<file path="src/rtl/mioc_dram_seq.sv">
// ============================================================================
// Module   : mioc_dram_seq
// Brief    : DRAM cycle sequencer and Z80/6801 bus arbiter for mioc_top.
//            Generates RAS_N/MUX/CAS1_N/CAS2_N/RA7 timing.
//            Also owns the BUSRQ_N/BUSAK_N hand-over for DMA.
// Revision : 1.0  initial release
// ============================================================================
`default_nettype none

module mioc_dram_seq #(
    parameter int PRECH_CYC = 1,
    parameter int RFSH_CYC  = 2
) (
    input  logic B_PHI,
    input  logic RST_N,
    input  logic BMREQ_N,
    input  logic BRD_N,
    input  logic N_BWR,
    input  logic BRFSH_N,
    input  logic DMA_N,
    input  logic BUSAK_N,
    input  logic INTRAM_SEL,
    input  logic EXPRAM_SEL,
    input  logic BA7,
    input  logic BA15,
    output logic RAS_N,
    output logic MUX,
    output logic CAS1_N,
    output logic CAS2_N,
    output logic RA7,
    output logic BUSRQ_N,
    output logic ADDRBUFEN_N,
    output logic DMA_GNT
);

    localparam logic [1:0] c_RFSH_LOAD  = 2'(RFSH_CYC - 1);
    localparam logic [1:0] c_PRECH_LOAD = 2'(PRECH_CYC - 1);

    typedef enum logic [2:0] {
        S_IDLE  = 3'd0,
        S_ROW   = 3'd1,
        S_COL   = 3'd2,
        S_HOLD  = 3'd3,
        S_RFSH  = 3'd4,
        S_PRECH = 3'd5
    } cyc_state_t;

    typedef enum logic [1:0] {
        A_CPU = 2'd0,
        A_REQ = 2'd1,
        A_DMA = 2'd2,
        A_REL = 2'd3
    } arb_state_t;

    cyc_state_t cyc_q, cyc_d;
    arb_state_t arb_q, arb_d;
    logic [1:0] cnt_q, cnt_d;
    logic       bank2_q, bank2_d;
    logic       ras_n_q, ras_n_d;
    logic       mux_q, mux_d;
    logic       cas1_n_q, cas1_n_d;
    logic       cas2_n_q, cas2_n_d;
    logic       busrq_n_q, busrq_n_d;
    logic       abuf_n_q, abuf_n_d;
    logic       gnt_q, gnt_d;

    logic w_rfsh_req;
    logic w_acc_req;
    logic w_idle;

    assign w_rfsh_req = !BMREQ_N && !BRFSH_N;
    assign w_acc_req  = !BMREQ_N && BRFSH_N && (!BRD_N || !N_BWR) &&
                        (INTRAM_SEL || EXPRAM_SEL);
    assign w_idle     = (cyc_q == S_IDLE);

    always_comb begin
        cyc_d    = cyc_q;
        cnt_d    = cnt_q;
        bank2_d  = bank2_q;
        ras_n_d  = ras_n_q;
        mux_d    = mux_q;
        cas1_n_d = cas1_n_q;
        cas2_n_d = cas2_n_q;
        case (cyc_q)
            S_IDLE: begin
                // Refresh outranks an access seen on the same edge.
                if (w_rfsh_req) begin
                    cyc_d   = S_RFSH;
                    ras_n_d = 1'b0;
                    mux_d   = 1'b0;
                    cnt_d   = c_RFSH_LOAD;
                end else if (w_acc_req) begin
                    cyc_d   = S_ROW;
                    ras_n_d = 1'b0;
                    bank2_d = !INTRAM_SEL;
                end
            end
            S_ROW: begin
                cyc_d = S_COL;
                mux_d = 1'b1;
            end
            S_COL: begin
                cyc_d    = S_HOLD;
                cas1_n_d = bank2_q;
                cas2_n_d = !bank2_q;
            end
            S_HOLD: begin
                if (BMREQ_N) begin
                    cyc_d    = S_PRECH;
                    ras_n_d  = 1'b1;
                    mux_d    = 1'b0;
                    cas1_n_d = 1'b1;
                    cas2_n_d = 1'b1;
                    cnt_d    = c_PRECH_LOAD;
                end
            end
            S_RFSH: begin
                if (cnt_q == 2'd0) begin
                    cyc_d   = S_PRECH;
                    ras_n_d = 1'b1;
                    cnt_d   = c_PRECH_LOAD;
                end else begin
                    cnt_d = cnt_q - 2'd1;
                end
            end
            S_PRECH: begin
                if (cnt_q == 2'd0) begin
                    cyc_d = S_IDLE;
                end else begin
                    cnt_d = cnt_q - 2'd1;
                end
            end
            default: begin
                cyc_d    = S_IDLE;
                ras_n_d  = 1'b1;
                mux_d    = 1'b0;
                cas1_n_d = 1'b1;
                cas2_n_d = 1'b1;
            end
        endcase
    end

    // The bus only changes hands while no DRAM cycle is in flight.
    always_comb begin
        arb_d     = arb_q;
        busrq_n_d = busrq_n_q;
        abuf_n_d  = abuf_n_q;
        gnt_d     = gnt_q;
        case (arb_q)
            A_CPU: begin
                if (!DMA_N && w_idle) begin
                    arb_d     = A_REQ;
                    busrq_n_d = 1'b0;
                end
            end
            A_REQ: begin
                if (!BUSAK_N) begin
                    arb_d    = A_DMA;
                    abuf_n_d = 1'b1;
                    gnt_d    = 1'b1;
                end else if (DMA_N) begin
                    arb_d     = A_CPU;
                    busrq_n_d = 1'b1;
                end
            end
            A_DMA: begin
                if (DMA_N && w_idle) begin
                    arb_d     = A_REL;
                    busrq_n_d = 1'b1;
                    gnt_d     = 1'b0;
                end
            end
            A_REL: begin
                if (BUSAK_N) begin
                    arb_d    = A_CPU;
                    abuf_n_d = 1'b0;
                end
            end
            default: begin
                arb_d     = A_CPU;
                busrq_n_d = 1'b1;
                abuf_n_d  = 1'b0;
                gnt_d     = 1'b0;
            end
        endcase
    end

    always_ff @(posedge B_PHI or negedge RST_N) begin
        if (!RST_N) begin
            cyc_q     <= S_IDLE;
            arb_q     <= A_CPU;
            cnt_q     <= 2'd0;
            bank2_q   <= 1'b0;
            ras_n_q   <= 1'b1;
            mux_q     <= 1'b0;
            cas1_n_q  <= 1'b1;
            cas2_n_q  <= 1'b1;
            busrq_n_q <= 1'b1;
            abuf_n_q  <= 1'b0;
            gnt_q     <= 1'b0;
        end else begin
            cyc_q     <= cyc_d;
            arb_q     <= arb_d;
            cnt_q     <= cnt_d;
            bank2_q   <= bank2_d;
            ras_n_q   <= ras_n_d;
            mux_q     <= mux_d;
            cas1_n_q  <= cas1_n_d;
            cas2_n_q  <= cas2_n_d;
            busrq_n_q <= busrq_n_d;
            abuf_n_q  <= abuf_n_d;
            gnt_q     <= gnt_d;
        end
    end

    assign RAS_N       = ras_n_q;
    assign MUX         = mux_q;
    assign CAS1_N      = cas1_n_q;
    assign CAS2_N      = cas2_n_q;
    assign RA7         = mux_q ? BA15 : BA7;
    assign BUSRQ_N     = busrq_n_q;
    assign ADDRBUFEN_N = abuf_n_q;
    assign DMA_GNT     = gnt_q;

endmodule

`default_nettype wire

</file>
<file path="config.mk">
export PLATFORM = ihp-sg13g2
export DESIGN_NAME = mioc_dram_seq
export DESIGN_NICKNAME = d
export VERILOG_FILES = /design/src/rtl/mioc_dram_seq.sv
export SDC_FILE = /design/constraint.sdc
export NUM_CORES = 1
export LEC_CHECK = 0
export ABC_AREA = 1
export ABC_CLOCK_PERIOD_IN_PS = 1340
export BUFFER_PORTS_ARGS = -buffer_cell sg13g2_buf_2
export CAP_MARGIN = 20
export CORE_AREA = 20 20 83 86
export CTS_CLUSTER_DIAMETER = 50
export DETAILED_ROUTE_END_ITERATION = 16
export DIE_AREA = 0 0 103 106
export PLACE_DENSITY = 0.66
export SLEW_MARGIN = 15
export SYNTH_ARGS = -nofsm -noshare
export SYNTH_HDL_FRONTEND = slang
export SYNTH_SLANG_ARGS = --single-unit
</file>
<file path="constraint.sdc">
create_clock -name B_PHI -period 1.34 [get_ports B_PHI]
set_clock_uncertainty 0.15 [all_clocks]
set_input_delay 0.201 -clock B_PHI [delete_from_list [all_inputs] [get_ports B_PHI]]
set_output_delay 0.201 -clock B_PHI [all_outputs]
set_load 0.02 [all_outputs]
</file>
# Yosys cells after proc, flatten, opt, wreduce, memory -nomap -nowiden
# Index checks and enable logic that the tools add are counted.
[word_totals]
ff_bits = 15
latch_bits = 0
mem_bits_rw = 0
rom_bits = 0
inputBits = 12
output_inout_bits = 8
n_memories = 0
[classes]
addsub = 1
n_mul = 0
div = 0
order_cmp = 0
n_eq_ne = 21
shift = 0
muxes = 38
bitwise = 4
reduce_logical = 35
[op_table]
columns = ["operator", "count"]
rows = [
  ["$ne 2x2->1 const B", 11],
  ["$mux 2", 9],
  ["$pmux 3 s6", 1],
  ["$pmux 2 s4", 2],
  ["$reduce_and 4->1", 4],
  ["$mux 3", 5],
  ["$mux 1", 14],
  ["$reduce_and 3->1", 4],
  ["$pmux 1 s3", 3],
  ["$pmux 1 s4", 2],
  ["$logic_not 1->1", 7],
  ["$eq 3x2->1 const B", 2],
  ["$eq 3x3->1 const B", 2],
  ["$logic_and 1x1->1", 6],
  ["$ne 3x3->1 const B", 2],
  ["$reduce_or 3->1", 2],
  ["$reduce_and 5->1", 1],
  ["$eq 2x2->1 const B", 2],
  ["$logic_not 2->1", 2],
  ["$not 1->1", 4],
  ["$pmux 1 s2", 2],
  ["$reduce_bool 2->1", 2],
  ["$reduce_bool 4->1", 1],
  ["$reduce_or 4->1", 1],
  ["7 further kinds", 8],
]

# Depth between registers and ports, before layout
# Gate-level depths: netlist of the first run.
[logic_depth]
depth_word = 7
ltp_mapped = 8

# Least setup slack after synthesis of the first run
# OpenSTA, ideal clock, no wires.
[synth_timing]
path_kind = "register -> register"
startpoint = "reg cyc_q[1]"
endpoint = "reg cyc_q[0]"
setup_time_ns = 0.118
arrival_time_ns = 0.697
t_required_ns = 1.072
slack_ns = 0.375
stages_incl_launch_ff = 9
period_less_slack_ns = 0.965
path_cell_list = "dfrbpq_1 > inv_4 > nor2_2 > nand3_1 > nand2_2 > nand2_2 > nand2_1 > nand2_1 > nand2_1"
[synth_between]
elab_chain_len = 3
elab_cells_between_ends = 12
cone_classes = "9 x eq/ne; 1 x mux; 2 x reduce/logical"
[synth_rtl]
columns = ["element", "line", "text"]
rows = [
  ["start, declared", "55", "cyc_state_t cyc_q, cyc_d;"],
  ["start signal, assigned", "202", "cyc_q <= cyc_d;"],
  ["$eq 3x3->1 (tied with other cells)", "84", "case (cyc_q)"],
  ["$ne 2x2->1 (no source line) / $ne 3x3->1 (equally long branches)", "--", ""],
  ["$reduce_and 4->1 (no source line)", "--", ""],
]
# Parallel ways exist; a longest one is shown, timed or not.
# A chain may end at the register's enable or synchronous reset.

# Worst setup path after layout of the first run
[layout_timing]
startpoint = "in INTRAM_SEL"
endpoint = "reg ras_n_q (netlist: RAS_N)"
[layout_between]
elab_chain_len = 4
[layout_rtl]
columns = ["element", "line", "text"]
rows = [
  ["start, declared", "22", "input logic INTRAM_SEL,"],
  ["$logic_or 1x1->1", "73", "(INTRAM_SEL || EXPRAM_SEL);"],
  ["$logic_and 1x1->1", "72", "assign w_acc_req = !BMREQ_N && BRFSH_N && (!BRD_N || !N_BWR) &&"],
  ["$ne 3x3->1 (no source line)", "--", ""],
  ["$reduce_and 4->1 (no source line)", "--", ""],
  ["end signal, assigned", "206", "ras_n_q <= ras_n_d;"],
  ["end, declared", "59", "logic ras_n_q, ras_n_d;"],
]
# No other way between the ends.

==> out/metrics.yaml, run 1 <==
clock_tree:
  cts_resized: 0
  clk_pin_slew_ns: 0.05
  clk_latency_ns: 0.18
  cts_root_buf: "buf_2"
  clock_sinks: 15
  numCtsBuffers: 5
  cts_max_path_buffers: 2
  tritoncts: "done"
  htree_levels: 2
yosys:
  yosys_warnings: 1
  ys_top_cells_by_count: "34 x nand2_1, 15 x dfrbpq_1, 15 x inv_1, 15 x nand3_1, 11 x nor2_1"
  synth-seq-area-share: 0.448
  synth_top_flop_cell: "dfrbpq_1"
  synthTopCellsByArea: "dfrbpq_1 45%, nand2_1 15%, nand3_1 8.3%"
  yosys.area.top_type_share: 0.448
  synth.largest_area_cell: "dfrbpq_1"
  synth_most_common_cell: "nand2_1"
  synth.net_count: 135
  yosysUniqueCellTypes: 20
  avgSynthCellArea_sq_um: 13.3
  synth_area_sq_um: 1640
  synth_seq_cells: 15
  syn_inst: 123
setup_path:
  reg2reg_to: "RAS_N$_DFFE_PN1P_"
  reg2reg_slack_ns: 0.22
  ff2ff_path_depth: 8
  crit_fanout: 4
  cp-startpoint: "INTRAM_SEL"
  critPathRequiredTime_ns: 1.26
  r2r-start: "cyc_q[1]$_DFFE_PN0P_"
  end_kind: "flop"
  startpoint_type: "input port"
  worstSetupPathType: "input port to flop"
  worstPathArrival_ns: 1.04
  crit_end: "RAS_N$_DFFE_PN1P_"
final_layout:
  seq_area_sq_um: 735
  nets: 162
  diodes: 0
  final_area_sq_um: 1880
  area_delta_synth_final_pct: 14.3
  drive_gt1_frac: 0.221
  instances_no_fill: 149
  multi_input_comb_area_sq_um: 789
  fill_cells: 229
pwr:
  p_int_mw: 1.30
  sequentialPowerShare: 0.515
  p_leak_nw: 126
  p_comb_frac: 0.393
  p_clk_frac: 0.092
  swShare: 0.348
  switching_power_mw: 0.697
  power.density_nw_per_um2: 1070
  peakVddDrop_v: 0.00627
route:
  vias: 822
  drt-total-wl_um: 2850
  first_pass_iters: 4
  drc_errors: 0
  viasPerCell: 5.52
  drt-initial-drc-count: 69
  wl_per_cell_um: 19.1
  ant_nets: 0
sta:
  drv_fanout: 0
  finalSetupTns_ns: 0
  hold_viol: 0
  max_freq_mhz: 887
  fin_crit_sh: 0.842
  period_needed_ns: 1.13
  drv_slew: 0
  worst_pin_slew_ns: 0.200
  max_slew_margin: 0.920
  grt_setup_unrepaired: "no"
  setup_viol: 0
place:
  placed_cells: 142
  port_buffers: 19
  placed_area_sq_um: 1810
  place.gp.congestion: 0.496
  dpl.hpwl_um: 2220
hold_path:
  hold_path_class: "input port to flop"
  hold_path_depth: 4
die:
  die_w_um: 103
  num_rows: 16
  die_h_um: 106
  dieArea_sq_um: 10900
  start_util: 0.435
  ios: 20
  nWellTaps: 0
  core_area_sq_um: 3770
global_routing:
  track_usage: 0.0409
  grt_overflow: 0
  grt_pass1_wl_um: 4850
  antenna_found_initial: 0
  grt_start_max_net_pins: 9
  grt_pass1_vias: 853
status:
  status: "finished clean"
run:
  cap_violations: 0
-- worst min path at each step --
stage,slack [ns],to,startpoint
2_1_floorplan,0.12,RAS_N$_DFFE_PN1P_,RAS_N$_DFFE_PN1P_
3_3_place_gp,0.13,CAS1_N$_DFFE_PN1P_,CAS1_N$_DFFE_PN1P_
3_5_place_dp,0.13,CAS1_N$_DFFE_PN1P_,CAS1_N$_DFFE_PN1P_
4_1_cts,0.09,ADDRBUFEN_N$_DFFE_PN0P_,BUSAK_N
5_1_grt,0.1,cyc_q[0]$_DFFE_PN0P_,RST_N
6_report,0.11,ADDRBUFEN_N$_DFFE_PN0P_,BUSAK_N
-- cells in the final DEF, fill, tap and decap left out, drive strengths merged --
cell type	synthesis	routed
mux2	2	2
nand2b	2	2
nand3	15	15
buf	1	25
nor2b	2	2
a21oi	5	5
dfrbpq	15	15
and2	1	1
nor2	12	12
nor3	3	3
nand4	1	1
xnor2	2	2
dlygate4sd3	0	1
o21ai	5	5
inv	17	18
nand3b	2	2
nand2	38	38
-- flip-flops by register name, indices dropped and copies added, names as in the netlist --
signal,cells
cyc_q,3
arb_q,2
cnt_q,2
ADDRBUFEN_N,1
BUSRQ_N,1
CAS1_N,1
CAS2_N,1
DMA_GNT,1
MUX,1
RAS_N,1
bank2_q,1
-- layer usage --
| metal | up-vias | track usage | routed length (um) |
|---|---|---|---|
| Metal5 | - | 0 | 0 |
| Metal4 | 0 | 0.000460 | 48 |
| Metal3 | 11 | 0.0655 | 1270 |
| Metal2 | 358 | 0.103 | 1530 |
| Metal1 | 453 | - | - |
-- area by class of cell --
type	count	area share
multi-input combinational	90	0.421
clock buffer	5	0.0242
sequential	15	0.392
inverter	17	0.0551
clock inverter	1	0.00290
timing repair buffer	21	0.105
-- kinds of logic (layout without fill, tap and decap cells) --
logic type | count (synthesis) | count (layout) | synth area share
compound gates | 10 | 10 | 0.0552
xor+xnor | 2 | 2 | 0.0177
buf+inv | 18 | 44 | 0.0718
flops | 15 | 15 | 0.448
mux | 2 | 2 | 0.0221
simple gates | 76 | 76 | 0.386
-- worst max-delay path, stage by stage --
cell and delay, ns:
dlygate4sd3_1 0.34, buf_2 0.07, nor2_1 0.04, nor2_1 0.08, nand3_1 0.10, nand2_2 0.07
nand2_1 0.05, nand2_1 0.04, nand2_1 0.04
-- stage by stage --
| stage | setup WS [ns] | hold WS [ns] | power, mW | util |
|---|---|---|---|---|
| floorplan | 0.375 | 0.115 | 1.62 | - |
| global route | 0.113 | 0.0993 | 2.17 | 0.497 |
| CTS | 0.223 | 0.0927 | 2.02 | 0.497 |
| detailed placement | 0.250 | 0.133 | 1.83 | 0.479 |
| global placement | 0.239 | 0.130 | 1.82 | 0.479 |
| finish | 0.212 | 0.107 | 2.00 | 0.497 |
-- power groups by stage --
stage	logic (mW)	registers [mW]	clock network (mW)
6_report	0.788	1.03	0.184
5_1_grt	0.908	1.05	0.213
4_1_cts	0.796	1.03	0.193
3_5_place_dp	0.792	1.04	0
3_3_place_gp	0.783	1.04	0
2_1_floorplan	0.605	1.02	0
-- what timing repair did --
| item | CTS | global route |
|---|---|---|
| hold buffers | 1 | 0 |
| setup buffers | 0 | 0 |
| endpoints found under the hold margin | 1 | 0 |
(Power assumes the default switching activity.)
==> run 2: changes to the inputs <==
ABC_AREA = 0   (was 1)
ABC_CLOCK_PERIOD_IN_PS = 1000   (was 1340)
PLACE_DENSITY = 0.69   (was 0.66)
clock period = 1 ns   (was 1.34 ns; I/O delays follow)
==> run 2 against run 1 <==
  * The run now ends with setup timing unresolved
  * Critical path depth decreased by 3
  * Global-route usage increased by 0.86 points
  * Sequential cell count unchanged
  * Sequential power increased by 22%
  * Non-clock buffer count increased by 32
  * Area after synthesis increased by 1.5%
  * Via count increased by 21%
==> out/metrics.yaml, run 2 <==
run:
  cap_violations: 0  # unchanged
global_routing:
  grt-busiest-layer: "Metal2"
  grt_pass1_wl_um: 5800  # +20%
  metal4_usage: 0  # -0.000460
  grt_overflow: 0  # unchanged
  grt_start_max_net_pins: 9  # unchanged
  track_usage: 0.0495  # +0.00857
  metal3_usage: 0.0711  # +0.00560
  grt_pass1_vias: 959  # +12%
  antenna_found_initial: 0  # unchanged
  use_metal2: 0.137  # +0.0336
route:
  viasPerCell: 5.92  # +7.4%
  wl_per_cell_um: 21.8  # +14%
  drt-initial-drc-count: 67  # -2.9%
  drt-total-wl_um: 3660  # +28%
  first_pass_iters: 4  # unchanged
  drc_errors: 0  # unchanged
  vias: 995  # +21%
  ant_nets: 0  # unchanged
final_layout:
  area_delta_synth_final_pct: 28.9
  fill_cells: 220  # -3.9%
  instances_no_fill: 168  # +13%
  layout_commonest_cell: "buf_2"
  largest_register_ffs: 3  # unchanged
  regMostFlops: "cyc_q"
  reg_top3: "cyc_q x3, arb_q x2, cnt_q x2"
  layout_common_cells: "33 x buf_2, 24 x buf_1, 13 x inv_1"
  diodes: 0  # unchanged
  nets: 179  # +10%
  drive_gt1_frac: 0.268  # +0.0464
clock_tree:
  numCtsBuffers: 5  # unchanged
  clk_pin_slew_ns: 0.06  # about the same
  clock_sinks: 15  # unchanged
  clk_latency_ns: 0.19  # about the same
  htree_levels: 2  # unchanged
  cts_max_path_buffers: 2  # unchanged
  tritoncts: "done"
  cts_root_buf: "buf_2"
pwr:
  swShare: 0.331  # -0.0177
  switching_power_mw: 0.897  # +29%
  total_power_mw: 2.71  # +35%
  p_clk_frac: 0.099  # +0.007
  p_comb_frac: 0.437  # +0.044
  peakVddDrop_v: 0.00819  # +31%
  sequentialPowerShare: 0.464  # -0.051
  power.density_nw_per_um2: 1260  # +18%
  p_leak_nw: 111  # -12%
  p_int_mw: 1.81  # +39%
status:
  violations: "setup timing"
  status: "complete, but fails checks"
yosys:
  syn_inst: 111  # -9.8%
  synth_top_flop_cell: "dfrbpq_1"
  synth_mux_area_frac: 0.0218  # -0.000336
  synth_most_common_cell: "dfrbpq_1"
  synth-seq-area-share: 0.441  # -0.00680
  synth-compound-area-share: 0.205  # +0.149
  synth_xor_area_frac: 0.00871  # -0.00897
  synth_comb_area_leader: "simple AND/OR/NAND/NOR gates"
  synth.net_count: 123  # -8.9%
  yosysUniqueCellTypes: 25  # +25%
  yosys.area_share.simple: 0.234  # -0.152
  synthTopCellsByArea: "dfrbpq_1 44%, a21oi_1 7.1%, nor2_1 5.7%"
  synth.largest_area_cell: "dfrbpq_1"
  synth_seq_cells: 15  # unchanged
  synth_area_sq_um: 1670  # +1.5%
  yosys.area.top_type_share: 0.441  # -0.00680
  avgSynthCellArea_sq_um: 15.0  # +13%
  ys_top_cells_by_count: "15 x dfrbpq_1, 13 x a21oi_1, 13 x nor2_1, 12 x inv_1, 10 x o21ai_1"
  yosys_warnings: 1  # unchanged
setup_path:
  startpoint_type: "flop"
  worstSetupPathType: "flop to flop"
  worstPathArrival_ns: 0.98  # -0.06 ns
  crit_fanout: 6  # +2
  critPathRequiredTime_ns: 0.93  # -0.33 ns
  end_kind: "flop"
sta:
  period_needed_ns: 1.04
  setup_viol: 6  # +6
  max_freq_mhz: 957
  drv_fanout: 0  # unchanged
  max_slew_margin: 0.925  # +0.00490
  fin_crit_sh: 1.04
  hold_viol: 0  # unchanged
  worst_pin_slew_ns: 0.188  # -0.0123 ns
  grt_setup_unrepaired: "yes"
  setup_ws_ns: -0.0449  # -0.257 ns
  drv_slew: 0  # unchanged
place:
  placed_cells: 149  # +4.9%
  dpl.hpwl_um: 2720  # +22%
  port_buffers: 19  # unchanged
  place.gp.congestion: 0.493  # -0.63%
die:
  die_h_um: 106  # unchanged
  num_rows: 16  # unchanged
  ios: 20  # unchanged
  nWellTaps: 0  # unchanged
  dieArea_sq_um: 10900  # unchanged
  core_area_sq_um: 3770  # unchanged
  die_w_um: 103  # unchanged
  start_util: 0.442  # +0.00673
hold_path:
  hold_path_class: "input port to flop"
==> run 2: changes by cell type in the layout (fill, tap and decap cells not counted), moves of 4 or more <==
cell,delta
a21oi_1,+7
nand3_1,-13
buf_1,+24
nand2_2,-4
buf_2,+8
o21ai_1,+5
nand2_1,-27
a221oi_1,+5
==> run 2: power groups by stage <==
stage | Sequential, mW | Combinational [mW] | Clock [mW]
2_1_floorplan | 1.24 | 0.757 | 0
3_3_place_gp | 1.26 | 0.989 | 0
3_5_place_dp | 1.27 | 1.01 | 0
4_1_cts | 1.26 | 1.09 | 0.278
5_1_grt | 1.28 | 1.32 | 0.314
6_report | 1.26 | 1.19 | 0.268
==> run 2: path summary, 6_finish.rpt <==
kind	depth (start not counted)	start	slack, ns	to
max reg2reg	6	cyc_q[2]$_DFFE_PN0P_	-0.04	DMA_GNT$_DFFE_PN0P_
max in group asynchronous	2	RST_N	0.48	cnt_q[0]$_DFFE_PN0P_
min	4	DMA_N	0.08	arb_q[0]$_DFFE_PN0P_
min reg2reg	2	cnt_q[1]$_DFFE_PN0P_	0.14	cnt_q[1]$_DFFE_PN0P_
min in group asynchronous	1	RST_N	0.09	arb_q[0]$_DFFE_PN0P_
max	6	cyc_q[2]$_DFFE_PN0P_	-0.04	DMA_GNT$_DFFE_PN0P_
==> run 2: area by class of cell <==
cell class	count	area, sq um	area share
clock buffers	7	59.9	0.0278
multi-input cells	80	809	0.376
clock inverters	1	5.44	0.00253
flip-flops and latches	15	740	0.344
repair buffers	53	470	0.219
inverters	12	65.3	0.0304
==> run 2: repair_timing <==
| action | CTS | global route |
|---|---|---|
| resized for setup | 5 | 5 |
| endpoints found under the setup margin | 12 | 13 |
| hold endpoints to repair | 1 | 1 |
| pin swaps | 8 | 4 |
| hold buffers | 1 | 1 |
| setup buffers | 6 | 4 |
==> run 2: cell families (layout without fill, tap and decap cells) <==
logic type	after synthesis	count (layout)
simple gates	44	44
compound gates	33	33
buf+inv	16	73
flops	15	15
mux	2	2
xor+xnor	1	1
==> run 2: stage by stage <==
step / instance area (sq um) / util / hold WS (ns) / setup TNS, ns / worst slack, ns
2_1_floorplan: 1670 / - / 0.0713 / 0 / 0.0356
3_3_place_gp: 1950 / 0.517 / 0.118 / -0.0476 / -0.0192
3_5_place_dp: 1950 / 0.517 / 0.123 / -0.343 / -0.0965
4_1_cts: 2080 / 0.551 / 0.0149 / -0.0937 / -0.0399
5_1_grt: 2150 / 0.570 / 0.0641 / -0.811 / -0.133
6_report: 2150 / 0.570 / 0.0829 / -0.185 / -0.0449
==> run 2: critical path, stage by stage, from the launching register on <==
cell and delay (ns):
dfrbpq_1 0.19, buf_2 0.09, nor3_2 0.18, buf_1 0.12, nand3_1 0.08, a21oi_1 0.08
nor2_1 0.04
==> run 2: layer usage <==
metal | part of all wire | routed length [um]
Metal5 | 0 | 0
Metal4 | 0.034 | 123
Metal3 | 0.40 | 1450
Metal2 | 0.57 | 2080
==> run 3: changes to the inputs <==
ABC_AREA = default   (was 0)
SETUP_SLACK_MARGIN = 0.02   (was default)
==> run 3 against run 2 <==
  * The run still ends with setup timing unresolved
  * First-iteration DRC count rose by 12%
  * Combinational power rose by 4%
  * Power rose by 2.1%
  * Sequential power barely moved
  * Die area did not move
  * Largest power group unchanged
==> out/metrics.yaml, run 3 (same netlist as run 2, synthesis figures left out) <==
clock_tree:
  tritoncts: "done"
  clk_pin_slew_ns: 0.06  # about the same
  clock_sinks: 15  # unchanged
  clk_latency_ns: 0.19  # about the same
  cts_max_path_buffers: 2  # unchanged
  htree_levels: 2  # unchanged
  numCtsBuffers: 5  # unchanged
  cts_root_buf: "buf_2"
final_layout:
  multi_input_comb_area_sq_um: 806  # -0.45%
  reg_top3: "cyc_q x3, arb_q x2, cnt_q x2"
  nets: 180  # +0.56%
  fill_cells: 217  # -1.4%
  area_delta_synth_final_pct: 30.6
  layout_common_cells: "32 x buf_2, 25 x buf_1, 13 x inv_1"
  layout_commonest_cell: "buf_2"
  diodes: 0  # unchanged
  seq_area_sq_um: 742  # +0.25%
  drive_gt1_frac: 0.272  # +0.00433
  regMostFlops: "cyc_q"
  largest_register_ffs: 3  # unchanged
setup_path:
  startpoint_type: "flop"
  slowest_delay_ns: 0.21  # +0.02 ns
  end_kind: "flop"
  critPathRequiredTime_ns: 0.90  # -0.03 ns
  critPathBufInv: 2  # unchanged
  crit_top_cell: "o21ai_1"
  crit_path_cell_trace: "buf_2, or2_1, o21ai_1, buf_1, o21ai_1, o21ai_1"
  worstPathArrival_ns: 0.98  # about the same
  slowest_stage: "dfrbpq_2"
  worstSetupPathType: "flop to flop"
  crit_fanout: 6  # unchanged
  critPathTopFamily: "compound AO/OA/AOI/OAI gates"
global_routing:
  grt_pass1_wl_um: 5840  # +0.62%
  grt-busiest-layer: "Metal2"
  metal3_usage: 0.0718  # +0.000658
  grt_pass1_vias: 964  # +0.52%
  grt_start_max_net_pins: 9  # unchanged
  antenna_found_initial: 0  # unchanged
  use_metal2: 0.139  # +0.00184
  metal4_usage: 0  # unchanged
  track_usage: 0.0501  # +0.000578
  grt_overflow: 0  # unchanged
sta:
  grt_setup_unrepaired: "yes"
  drv_fanout: 0  # unchanged
  fin_crit_sh: 1.07  # +0.0287
  finalSetupTns_ns: -0.303  # -0.118 ns
  setup_viol: 9  # +3
  worst_pin_slew_ns: 0.184  # -0.00396 ns
  max_slew_margin: 0.927  # +0.00158
  drv_slew: 0  # unchanged
  period_needed_ns: 1.07  # +0.0287 ns
  hold_viol: 0  # unchanged
  max_freq_mhz: 931  # -2.7%
  setup_ws_ns: -0.0736  # -0.0287 ns
place:
  dpl.hpwl_um: 2720  # unchanged
  port_buffers: 19  # unchanged
  place.gp.congestion: 0.493  # unchanged
  dp_slack_ns: -0.0965  # unchanged
die:
  die_w_um: 103  # unchanged
  nWellTaps: 0  # unchanged
  start_util: 0.442  # unchanged
  ios: 20  # unchanged
  dieArea_sq_um: 10900  # unchanged
  core_area_sq_um: 3770  # unchanged
  num_rows: 16  # unchanged
  die_h_um: 106  # unchanged
route:
  drt-initial-drc-count: 75  # +12%
  drt-total-wl_um: 3650  # about the same
  ant_nets: 0  # unchanged
  first_pass_iters: 4  # unchanged
  viasPerCell: 5.86  # -0.99%
  vias: 991  # -0.40%
  wl_per_cell_um: 21.6  # -0.62%
  drc_errors: 0  # unchanged
hold_path:
  hold_path_class: "input port to flop"
status:
  violations: "setup timing"
  status: "complete, but fails checks"
pwr:
  p_leak_nw: 111  # -0.25%
  power.density_nw_per_um2: 1270  # +0.87%
  peakVddDrop_v: 0.0110  # +34%
run:
  cap_violations: 0  # unchanged
-- run 3: cell count changes in the layout (fill, tap and decap cells not counted), sizes merged --
cell	before	now
dlygate4sd3	2	1
buf	58	60
-- run 3: tightest hold or removal path, delay by kind of cell --
family	cells	cell delay [ns]
AND/OR/NAND/NOR	2	0.13
buffers and inverters	1	0.06
-- run 3: path summary, 6_finish.rpt --
| kind | startpoint | to | slack (ns) | cells past startpoint |
|---|---|---|---|---|
| worst max-delay path | cyc_q[1]$_DFFE_PN0P_ | MUX$_DFFE_PN0P_ | -0.07 | 6 |
| worst min-delay path | INTRAM_SEL | bank2_q$_DFFE_PN0P_ | 0.03 | 3 |
| worst max register to register | cyc_q[1]$_DFFE_PN0P_ | MUX$_DFFE_PN0P_ | -0.07 | 6 |
| worst min register to register | cnt_q[1]$_DFFE_PN0P_ | cnt_q[1]$_DFFE_PN0P_ | 0.13 | 2 |
| max in group asynchronous | RST_N | cnt_q[0]$_DFFE_PN0P_ | 0.48 | 2 |
| min in group asynchronous | RST_N | arb_q[0]$_DFFE_PN0P_ | 0.09 | 1 |
-- run 3: cell type report --
cell class,instances,area share
Inverter,12,0.0300
Sequential cell,15,0.341
Multi-Input combinational cell,80,0.370
Clock buffer,7,0.0275
Timing Repair Buffer,54,0.229
Clock inverter,1,0.00250
-- run 3: through the flow --
step	instances	total power, mW	hold slack, ns	cell area (sq um)	util
6_report	169	2.77	0.0333	2180	0.577
5_1_grt	169	2.97	0.00120	2180	0.577
4_1_cts	165	2.65	0.0183	2100	0.557
3_5_place_dp	149	2.29	0.123	1950	0.517
3_3_place_gp	149	2.25	0.118	1950	0.517
2_1_floorplan	111	2.00	0.0713	1670	-
-- run 3: where the power goes --
| group | switching [mW] | internal, mW | total [mW] |
|---|---|---|---|
| Combinational | 0.627 | 0.617 | 1.24 |
| Clock | 0.143 | 0.124 | 0.267 |
| Sequential | 0.132 | 1.13 | 1.26 |
| Total | 0.901 | 1.87 | 2.77 |
-- run 3: what timing repair did --
item | in CTS | in global routing
hold endpoints to repair | 1 | 0
resized for setup | 6 | 8
setup buffers | 7 | 4
pin swaps | 9 | 5
hold buffers | 1 | 0
endpoints found under the setup margin | 12 | 13
-- run 3: routing by layer --
layer   vias up  part of all wire  routed length, um
Metal3       38              0.39               1420
Metal5        -                 0                  0
Metal1      509                 -                  -
Metal2      444              0.56               2060
Metal4        0             0.048                177
